### src/rtl/vga_timing_gen.sv
// 640x480@60 VGA raster timing generator: pixel/line counters, sync/blank decode,
// line/frame strobes and an 8-bit frame counter, all registered and mutually aligned.
module vga_timing_gen #(
    parameter int H_DISPLAY       = 640,
    parameter int H_FRONT         = 16,
    parameter int H_SYNC          = 96,
    parameter int H_BACK          = 48,
    parameter int V_DISPLAY       = 480,
    parameter int V_FRONT         = 10,
    parameter int V_SYNC          = 2,
    parameter int V_BACK          = 33,
    parameter int SYNC_ACTIVE_LOW = 1
) (
    input  logic       clk,
    input  logic       rst,
    input  logic       ena,
    output logic       hsync,
    output logic       vsync,
    output logic       display_on,
    output logic [9:0] hpos,
    output logic [9:0] vpos,
    output logic       line_start,
    output logic       frame_start,
    output logic [7:0] frame
);

    localparam int H_TOTAL = H_DISPLAY + H_FRONT + H_SYNC + H_BACK;
    localparam int V_TOTAL = V_DISPLAY + V_FRONT + V_SYNC + V_BACK;

    localparam logic [9:0]  H_LAST     = 10'(H_TOTAL - 1);
    localparam logic [9:0]  V_LAST     = 10'(V_TOTAL - 1);
    localparam logic [10:0] H_DISP_END = 11'(H_DISPLAY);
    localparam logic [10:0] V_DISP_END = 11'(V_DISPLAY);
    localparam logic [10:0] H_SYNC_BEG = 11'(H_DISPLAY + H_FRONT);
    localparam logic [10:0] H_SYNC_END = 11'(H_DISPLAY + H_FRONT + H_SYNC);
    localparam logic [10:0] V_SYNC_BEG = 11'(V_DISPLAY + V_FRONT);
    localparam logic [10:0] V_SYNC_END = 11'(V_DISPLAY + V_FRONT + V_SYNC);
    localparam logic        SYNC_ON    = (SYNC_ACTIVE_LOW != 0) ? 1'b0 : 1'b1;

    // Counters are 10 bits wide; larger rasters cannot be represented.
    if ((H_TOTAL > 1024) || (V_TOTAL > 1024)) begin : g_bad_totals
        $error("vga_timing_gen: H_TOTAL and V_TOTAL must not exceed 1024");
    end

    logic [9:0]  hpos_q, hpos_d;
    logic [9:0]  vpos_q, vpos_d;
    logic [7:0]  frame_q, frame_d;
    logic        hsync_q, hsync_d;
    logic        vsync_q, vsync_d;
    logic        display_on_q, display_on_d;
    logic        line_start_q, line_start_d;
    logic        frame_start_q, frame_start_d;
    logic [10:0] h_ext_s;
    logic [10:0] v_ext_s;

    // Next raster position and the decode of that position, so outputs line up with hpos/vpos.
    always_comb begin
        hpos_d  = hpos_q;
        vpos_d  = vpos_q;
        frame_d = frame_q;
        if (ena) begin
            if (hpos_q == H_LAST) begin
                hpos_d = 10'd0;
                if (vpos_q == V_LAST) begin
                    vpos_d  = 10'd0;
                    frame_d = frame_q + 8'd1;
                end else begin
                    vpos_d = vpos_q + 10'd1;
                end
            end else begin
                hpos_d = hpos_q + 10'd1;
            end
        end else begin
            hpos_d = hpos_q;
        end

        h_ext_s = {1'b0, hpos_d};
        v_ext_s = {1'b0, vpos_d};

        if ((h_ext_s >= H_SYNC_BEG) && (h_ext_s < H_SYNC_END)) begin
            hsync_d = SYNC_ON;
        end else begin
            hsync_d = ~SYNC_ON;
        end

        if ((v_ext_s >= V_SYNC_BEG) && (v_ext_s < V_SYNC_END)) begin
            vsync_d = SYNC_ON;
        end else begin
            vsync_d = ~SYNC_ON;
        end

        display_on_d = (h_ext_s < H_DISP_END) && (v_ext_s < V_DISP_END);
        // Strobes only fire on an advancing clock so a frozen raster never repeats them.
        line_start_d  = ena && (hpos_d == 10'd0);
        frame_start_d = ena && (hpos_d == 10'd0) && (vpos_d == 10'd0);
    end

    // State and output registers; reset parks one pixel before (0, 0).
    always_ff @(posedge clk or posedge rst) begin
        if (rst) begin
            hpos_q        <= H_LAST;
            vpos_q        <= V_LAST;
            frame_q       <= 8'hFF;
            hsync_q       <= ~SYNC_ON;
            vsync_q       <= ~SYNC_ON;
            display_on_q  <= 1'b0;
            line_start_q  <= 1'b0;
            frame_start_q <= 1'b0;
        end else begin
            hpos_q        <= hpos_d;
            vpos_q        <= vpos_d;
            frame_q       <= frame_d;
            hsync_q       <= hsync_d;
            vsync_q       <= vsync_d;
            display_on_q  <= display_on_d;
            line_start_q  <= line_start_d;
            frame_start_q <= frame_start_d;
        end
    end

    assign hpos        = hpos_q;
    assign vpos        = vpos_q;
    assign frame       = frame_q;
    assign hsync       = hsync_q;
    assign vsync       = vsync_q;
    assign display_on  = display_on_q;
    assign line_start  = line_start_q;
    assign frame_start = frame_start_q;

endmodule

### config.mk
export PLATFORM = asap7
export DESIGN_NAME = vga_timing_gen
export DESIGN_NICKNAME = d
export VERILOG_FILES = /design/src/rtl/vga_timing_gen.sv
export SDC_FILE = /design/constraint.sdc
export NUM_CORES = 1
export LEC_CHECK = 0
export ABC_AREA = 1
export BUFFER_PORTS_ARGS = -buffer_cell BUFx2_ASAP7_75t_R
export CAP_MARGIN = 20
export CORE_MARGIN = 2
export CORE_UTILIZATION = 62
export CORNER = WC
export CTS_CLUSTER_SIZE = 20
export DETAILED_ROUTE_END_ITERATION = 12
export PLACE_DENSITY = 0.87
export SYNTH_ARGS = -nofsm -noshare
export SYNTH_HDL_FRONTEND = slang
export SYNTH_SLANG_ARGS = --single-unit
### constraint.sdc
# times in ps, capacitances in fF
create_clock -name clk -period 683 [get_ports clk]
set_input_delay 0 -clock clk [delete_from_list [all_inputs] [get_ports clk]]
set_output_delay 0 -clock clk [all_outputs]
set_load 0.5 [all_outputs]
### Word level (Yosys, flattened, before mapping)

Index checks and enable logic that the tools add are counted.

* flip-flop bits (word level): 33
* output and inout bits: 33
* word-level logic and storage cells: 34

* add/sub/neg operators: 3
* magnitude comparators: 6
* equal/unequal tests: 2
* multiplexer cells: 7
* reductions and logical operators: 8

Operators with widths (number)
* $mux 10: 5
* $add 10x1->10 const B: 2
* $eq 10x10->1 const B: 2
* $logic_not 10->1: 2
* $lt 10x10->1 const B: 2
* $lt 10x9->1 const B: 2
* $ge 10x10->1 const B: 1
* $ge 10x9->1 const B: 1
* $add 8x1->8 const B: 1
* $logic_and 1x1->1: 5
* $reduce_and 3->1: 1
* $mux 1: 2

### Logic depth before layout (Yosys ltp)

Gate-level depths: netlist of run 1.

* depth in word-level cells: 7
* mapped depth: 11
* depth with buffers taken out: 10

### Worst setup path before layout of run 1

OpenSTA, ideal clock, no wires.

* path kind: reg-to-reg
* start point: register hpos_q[6], in the netlist hpos[6]
* end point: register frame_q[7], in the netlist frame[7]
* setup time: 34.3 ps
* arrival: 411.5 ps
* required time: 648.7 ps
* path slack: 237.2 ps
* cell stages (with the launch flop): 10
* cell sequence: DFFASRHQNx1 -> NAND2x2 -> INVx2 -> NAND3x2 -> NOR2x2 -> AND2x4 -> NAND2x2 -> NOR2x1 -> NAND2x1 -> XOR2x2

* cells in the longest elaborated chain, start to end: 2

Ends and longest elaborated chain
* start: declaration: RTL line 45 `logic [9:0] hpos_q, hpos_d;`
* start signal: assignment: RTL line 110 `hpos_q <= hpos_d;`
* $eq 10x10->1: RTL line 62 `if (hpos_q == H_LAST) begin`
* $reduce_and 3->1 (no source line)
* end signal: assignment: RTL line 112 `frame_q <= frame_d;`
* end: declaration: RTL line 47 `logic [7:0] frame_q, frame_d;`

No other way between the ends.
A chain may end at the register's enable or synchronous reset.

### Final worst setup path of run 1

* start point: register hpos_q[6], in the netlist hpos[6]
* end point: register frame_start_q, in the netlist frame_start

* cells in the longest elaborated chain, start to end: 6

Ends and longest elaborated chain
* $add 10x1->10 / $eq 10x10->1 (equally long branches): RTL line 71, 62
* $mux 10: RTL line 62
* $mux 10: RTL line 61 `if (ena) begin`
* $logic_not 10->1: RTL line 95 `frame_start_d = ena && (hpos_d == 10'd0) && (vpos_d == 10'd0);`
* $logic_and 1x1->1: RTL line 95
* $logic_and 1x1->1 (*): RTL line 95
* via frame_start_d: RTL line 52 `logic frame_start_q, frame_start_d;`
* end signal: assignment: RTL line 117 `frame_start_q <= frame_start_d;`
* end: declaration: RTL line 52

Mark *: on every way through the listed nets, which the timed path passes. The rest lies on a longest branch.

==> key figures, run 1 <==
Status
  – Status: finished clean

Die
  – Total I/O pin count: 36
  – Cell row count: 25
  – Core area: about 48 µm²
  – Die height: approximately 11 µm
  – Die X: approximately 11 µm
  – Starting density of the core: 0.664
  – Area of the die: approximately 120 µm²

Place
  – Placed Instances: ~340
  – Final GP Congestion: roughly 0.54
  – IO buf count: 35
  – Dpl hpwl: between 400 and 500 µm

Critical path
  – Worst setup SP type: flip-flop
  – Required @ worst endpoint: between 700 and 800 ps
  – Critical path origin: hpos[6]$_DFF_PP0_
  – Crit Path Class: reg -> reg
  – Crit end category: flip-flop
  – R2R cell count: 10
  – Crit path max fanout: 7
  – Reg2Reg Setup Slack: roughly 190 ps
  – Worst EP arrival: approximately 540 ps
  – Crit Reg-Reg Endpoint: frame_start$_DFF_PP0_
  – Setup crit end: frame_start$_DFF_PP0_
  – Worst R2R Start: hpos[6]$_DFF_PP0_

Logic synthesis
  – Post-Syn Instances: 223
  – Yosys reg bits: 33
  – Post-synthesis cell area: around 32 µm²
  – Top post-synthesis cells by area: DFFASRHQNx1, XOR2x2, NAND2x1
  – Avg Cell Area, Syn: approximately 0.14 µm²
  – Synth top area share: 0.395
  – Register area share after synthesis: 0.395
  – Yosys cell types: 31
  – Synth warnings: 1
  – Biggest area consumer among synthesized cells: DFFASRHQNx1

Detailed routing
  – DRC Markers: 0
  – DRT iter0 DRCs: between 40 and 50
  – DRT antenna net count: 0
  – Via Count: about 2100
  – Average wire per standard cell: about 1.6 µm
  – DR pass1 iterations: 2
  – Via density: approximately 6
  – WL final: just under 600 µm

Timing
  – Number of setup violations in the final report: 0
  – Layout Skew: 7.98 ps
  – Worst-Margin Slew: 146 ps
  – Final period util: 0.716
  – Slew HR: 0.543
  – Tmin final: 489 ps
  – Max Slew Vio Count: 0
  – Final hold vios: 0
  – Max Fclk: around 2.0 GHz
  – Sum of negative setup slack: 0 ps
  – RSZ-0062 raised after global routing: false

Clock network
  – Clock slew at reported path FFs: about 47 ps
  – TritonCTS Buffers: 5
  – Postcts setup bufs: 0
  – CTS tree: done
  – Maximum root-to-sink buffer count: 2
  – Clock tree root driver cell: BUFx2
  – H-tree depth: 2
  – Clock Latency Late Sink: between 70 and 80 ps
  – Post_cts resized: 0
  – Clock sinks: 33

Layout
  – Share of layout cells above drive strength 1: 0.374
  – Net count reported at finish: around 300
  – Area grow syn2layout: 20.9%
  – # fillers: between 200 and 250
  – Final Non-Filler Cells: 352
  – # diodes: 0

Pwr
  – Leak Pwr: around 420 nW
  – Comb pwr share: 0.374
  – Max VDD drop: between 0.001 and 0.0015 V
  – Sequential share of power: 0.393
  – Pwr Density: 3700 mW/mm²
  – Sw frac: 0.391
  – Pint: about 0.086 mW
  – Clock Power Share: 0.232
  – Psw: 0.0554 mW

GRT
  – GR Util All Layers: 0.0601
  – Largest net degree at the start of global routing: 18
  – GRT overflow: 0
  – First-pass GRT wire length: about 950 µm
  – Vias in the first global route: about 2000

Flow run
  – Max-cap violations: 0

Worst hold path
  – HP Class: in -> async
-- synthesized netlist by cell type, drive strengths merged --
| master | number |
|---|---|
| INV | 50 |
| NAND2 | 34 |
| DFFASRHQN | 33 |
| NOR2 | 31 |
| XOR2 | 15 |
| OAI21 | 12 |
| NAND3 | 10 |
| AND2 | 7 |
| NOR3 | 6 |
| AND3 | 4 |
| AND4 | 4 |
| AO21 | 4 |
| AOI21 | 3 |
| BUF | 3 |
| OA21 | 2 |
| AND5 | 1 |
| OR2 | 1 |
| OR3 | 1 |
| TIEHI | 1 |
| XNOR2 | 1 |
-- layout make-up --
class | instances | area (µm²) | area share
multi-input combinational | 136 | 16.5 | 0.430
tap | 50 | 1.46 | 0.0381
clock buffer | 8 | 0.919 | 0.0240
sequential | 33 | 12.5 | 0.326
timing repair buffer | 42 | 3.06 | 0.0799
inverter | 50 | 2.46 | 0.0643
tie | 33 | 1.44 | 0.0377
-- sequential cells by signal, summed over array words and instances, names as in the netlist --
name / cells
vpos: 10
hpos: 10
display_on: 1
line_start: 1
frame: 8
hsync: 1
vsync: 1
frame_start: 1
-- stage by stage --
step	total power [mW]	hold slack, ps	util	area, µm²	worst slack (ps)
after detailed placement	0.110	37.6	0.774	37.0	200
final	0.142	16.0	0.802	38.3	194
after CTS	0.142	13.3	0.802	38.3	195
after floorplan	0.0980	19.4	-	33.1	237
after global placement	0.109	37.5	0.774	37.0	206
after global routing	0.147	10.1	0.802	38.3	173
-- what timing repair did --
item / in CTS / in global routing
hold buffers: 6 / 0
hold endpoints to repair: 19 / 0
endpoints found under the setup margin: 0 / 0
-- power by group through the flow --
stage	Sequential [mW]	Combinational [mW]	Clock (mW)
floorplan	0.0558	0.0423	0
global placement	0.0568	0.0519	0
detailed placement	0.0569	0.0528	0
CTS	0.0557	0.0535	0.0333
global route	0.0563	0.0561	0.0349
finish	0.0557	0.0530	0.0329
-- worst min path at each step --
stage | start | to | slack [ps]
final | rst | vsync$_DFF_PP1_ | 16
after global routing | rst | vsync$_DFF_PP1_ | 10
after CTS | rst | vsync$_DFF_PP1_ | 13
after detailed placement | rst | hpos[5]$_DFF_PP0_ | 38
after global placement | rst | hpos[5]$_DFF_PP0_ | 38
after floorplan | ena | hpos[0]$_DFF_PP1_ | 19
-- per-layer routing --
layer,global-route usage,routed length [µm]
M3,0.129,303
M4,0.0227,56
M2,0.123,203
M7,0,0
M5,0.0147,15
M6,0,0
-- cells in the final DEF, fill, tap and decap left out --
| master | instances |
|---|---|
| AND2x2 | 6 |
| AND2x4 | 1 |
| AND3x1 | 4 |
| AND4x1 | 2 |
| AND4x2 | 2 |
| AND5x1 | 1 |
| AO21x1 | 4 |
| AOI21x1 | 3 |
| BUFx10 | 1 |
| BUFx2 | 47 |
| BUFx8 | 2 |
| DFFASRHQNx1 | 33 |
| INVx1 | 38 |
| INVx2 | 9 |
| INVx3 | 1 |
| INVx4 | 1 |
| INVx6 | 1 |
| NAND2x1 | 24 |
| NAND2x2 | 10 |
| NAND3x1 | 8 |
| NAND3x2 | 2 |
| NOR2x1 | 21 |
| NOR2x2 | 10 |
| NOR3x1 | 5 |
| NOR3x2 | 1 |
| OA21x2 | 2 |
| OAI21x1 | 12 |
| OR2x4 | 1 |
| OR3x1 | 1 |
| TIEHIx1 | 33 |
| XNOR2x2 | 1 |
| XOR2x2 | 15 |
-- logic make-up after synthesis --
kind of cell | Yosys count | share of synthesized area
AOI/OAI and AO/OA | 21 | 0.0727
xor gates and xnor gates | 16 | 0.0810
buffers and inverters | 53 | 0.0846
DFF | 33 | 0.395
other | 1 | 0.00138
and+or+nand+nor | 99 | 0.366
-- critical path, cell delays in order (launching register included) --
cell,delay (ps)
DFFASRHQNx1,139
NAND2x2,49
INVx2,25
NAND3x2,40
NOR2x2,48
AO21x1,46
NAND2x1,28
NAND2x1,22
NOR2x1,21
NAND2x1,20
NOR3x1,20
No activity file was read; power rests on OpenSTA's default activity.
==> run 2: changes to the inputs <==
CORE_UTILIZATION = 52   (was 62)
PLACE_DENSITY = 0.78   (was 0.87)
clock period = 450 ps   (was 683 ps; I/O delays follow)
==> run 2 against run 1 <==
  * First-iteration DRC count shrank 57%
  * Cell count increased by 7.7%
  * Global-route usage fell by 0.83 points
  * Clock power is 13% higher
  * Sequential power up 43%
  * Power increased by 54%
  * Critical endpoint is now frame[7]$_DFFE_PP1P_
  * Largest power group is now combinational cells
  * Combinational power grew 91%
  * Clock-buffer cell count decreased by 1
  * Final area up 4.6%
  * Non-clock buffer count rose by 22
  * Critical path depth fell by 1
==> key figures, run 2 (synthesized netlist as in run 1, its figures left out) <==
Place
  – IO buf count: 35 (unchanged)
  – Final GP Congestion: 0.553 (was 0.544)
  – Dpl hpwl: 487 µm (was 473 µm)

Detailed routing
  – DRT antenna net count: 0 (unchanged)
  – DRC Markers: 0 (unchanged)
  – WL final: 595 µm (was 579 µm)
  – Average wire per standard cell: 1.57 µm (was 1.64 µm)
  – Via Count: 2083 (was 2075)
  – Via density: 5.50 (was 5.89)
  – DR pass1 iterations: 3 (was 2)
  – DRT iter0 DRCs: 20 (was 46)

Timing
  – Tmin final: 439 ps (was 489 ps)
  – Final period util: 0.975 (was 0.716)
  – Sum of negative setup slack: 0 ps (unchanged)
  – Final hold vios: 0 (unchanged)
  – Number of setup violations in the final report: 0 (unchanged)
  – Layout Skew: 7.91 ps (was 7.98 ps)
  – Max Slew Vio Count: 0 (unchanged)
  – Max Fclk: 2.28 GHz (was 2.04 GHz)
  – Slew HR: 0.218 (was 0.543)
  – Worst-Margin Slew: 250 ps (was 146 ps)
  – RSZ-0062 raised after global routing: false (unchanged)

Critical path
  – Worst R2R Start: hpos[5]$_DFF_PP0_ (was hpos[6]$_DFF_PP0_)
  – Critical Path, Cell by Cell: INVx4, NOR2x2, NAND3x2, NOR2x2, AND2x4, NAND2x2, NOR2x1, NAND2x1, XOR2x2 (was NAND2x2, INVx2, NAND3x2, NOR2x2, AO21x1, NAND2x1, NAND2x1, NOR2x1, NAND2x1, NOR3x1)
  – Max stage delay on crit path: 128 ps (was 139 ps)
  – Slowest stage cell on the critical path: DFFASRHQNx1 (unchanged)
  – Crit path max fanout: 7 (unchanged)
  – Critical path origin: hpos[5]$_DFF_PP0_ (was hpos[6]$_DFF_PP0_)
  – Crit Path Class: reg -> reg (unchanged)
  – Most used cell, CP: NOR2x2 (was NAND2x1)
  – Crit Reg-Reg Endpoint: frame[7]$_DFFE_PP1P_ (was frame_start$_DFF_PP0_)
  – Buffers and inverters on the worst path: 1 (unchanged)
  – Crit end category: flip-flop (unchanged)
  – R2R cell count: 9 (was 10)
  – Worst EP arrival: 484 ps (was 536 ps)
  – Reg2Reg Setup Slack: 11 ps (was 194 ps)
  – Delay-heaviest family, CP: simple AND/OR/NAND/NOR gates (unchanged)
  – Worst setup SP type: flip-flop (unchanged)
  – Required @ worst endpoint: 496 ps (was 729 ps)

Clock network
  – CTS tree: done (unchanged)
  – Clock tree root driver cell: BUFx2 (unchanged)
  – H-tree depth: 2 (unchanged)
  – Maximum root-to-sink buffer count: 2 (unchanged)
  – Clock slew at reported path FFs: 46 ps (was 47 ps)
  – TritonCTS Buffers: 5 (unchanged)
  – Clock Latency Late Sink: 75 ps (was 76 ps)
  – Clock sinks: 33 (unchanged)

GRT
  – First-pass GRT wire length: 922 µm (was 950 µm)
  – Vias in the first global route: 1974 (was 1957)
  – Largest net degree at the start of global routing: 31 (was 18)
  – GRT overflow: 0 (unchanged)
  – GR Util All Layers: 0.0518 (was 0.0601)

Die
  – Die height: 11.8 µm (was 11.2 µm)
  – Die X: 11.8 µm (was 11.2 µm)
  – Core area: 58.4 µm² (was 47.7 µm²)
  – Starting density of the core: 0.543 (was 0.664)
  – Area of the die: 139 µm² (was 124 µm²)
  – Total I/O pin count: 36 (unchanged)
  – Cell row count: 28 (was 25)

Worst hold path
  – HP Class: in -> async (unchanged)

Pwr
  – Final Power: 0.218 mW (was 0.142 mW)
  – Leak Pwr: 446 nW (was 415 nW)
  – Pwr Density: 5430 mW/mm² (was 3700 mW/mm²)
  – Max VDD drop: 0.00166 V (was 0.00112 V)

Layout
  – # diodes: 0 (unchanged)
  – Final core utilization: 0.687 (was 0.802)
  – Commonest non-fill, non-tap cell in the layout: BUFx2 (unchanged)
  – # fillers: 325 (was 230)
  – Area grow syn2layout: 26.5% (was 20.9%)
  – Multi-input gate area: 16.7 µm² (was 16.5 µm²)
  – Share of layout cells above drive strength 1: 0.421 (was 0.374)
  – Net count reported at finish: 326 (was 304)
  – Commonest non-fill, non-tap cells in the layout: BUFx2, INVx1, DFFASRHQNx1, TIEHIx1, NAND2x1 (unchanged)
  – FF/Latch Area: 12.5 µm² (unchanged)

Flow run
  – Max-cap violations: 0 (unchanged)

Status
  – Status: finished clean (unchanged)
## run 2: power breakdown
group,switching [mW],internal [mW]
logic,0.0532,0.0472
clock network,0.0209,0.0164
registers,0.0127,0.0671
total,0.0867,0.131
## run 2: layout make-up
type,instances,area share
tap,56,0.0407
sequential,33,0.312
tie,33,0.0360
clock buffer,7,0.0153
inverter,50,0.0615
multi-input combinational,136,0.417
timing repair buffer,64,0.117
## run 2: how the worst max path moves through the flow
stage | endpoint | slack, ps | cells past startpoint
6_report | frame[7]$_DFFE_PP1P_ | 11 | 9
5_1_grt | frame[7]$_DFFE_PP1P_ | 0.009 | 8
4_1_cts | display_on$_DFF_PP0_ | 3 | 10
3_5_place_dp | display_on$_DFF_PP0_ | 5 | 10
3_3_place_gp | display_on$_DFF_PP0_ | 10 | 10
2_1_floorplan | frame[7]$_DFFE_PP1P_ | 4 | 9
## run 2: worst reg2reg max path, stage delays in order, from the launching register on
cell,delay (ps)
DFFASRHQNx1,128
INVx4,25
NOR2x2,22
NAND3x2,40
NOR2x2,41
AND2x4,48
NAND2x2,23
NOR2x1,26
NAND2x1,23
XOR2x2,34
## run 2: metrics by stage
stage	worst slack (ps)	area (µm²)	hold slack [ps]	instances
2_1_floorplan	4.22	33.1	19.4	255
3_5_place_dp	4.71	38.3	62.4	360
5_1_grt	0.00866	40.1	0.189	379
4_1_cts	2.78	39.1	0.0129	370
3_3_place_gp	10.3	38.3	63.3	360
6_report	11.2	40.1	2.24	379
## run 2: what timing repair did
| action | CTS | global route |
|---|---|---|
| pin swaps | 0 | 7 |
| gates resized for setup | 0 | 2 |
| hold buffers | 2 | 1 |
| endpoints found under the hold margin | 10 | 1 |
| setup buffers | 1 | 8 |
| endpoints found under the setup margin | 2 | 4 |
## run 2: metal layers
layer / GRT usage / wire [µm] / up-vias
M4: 0.0202 / 46 / 27
M3: 0.109 / 310 / 94
M5: 0.0125 / 15 / 0
M2: 0.109 / 223 / 1132
M6: 0 / 0 / 0
M7: 0 / 0 / -
M1: - / - / 830
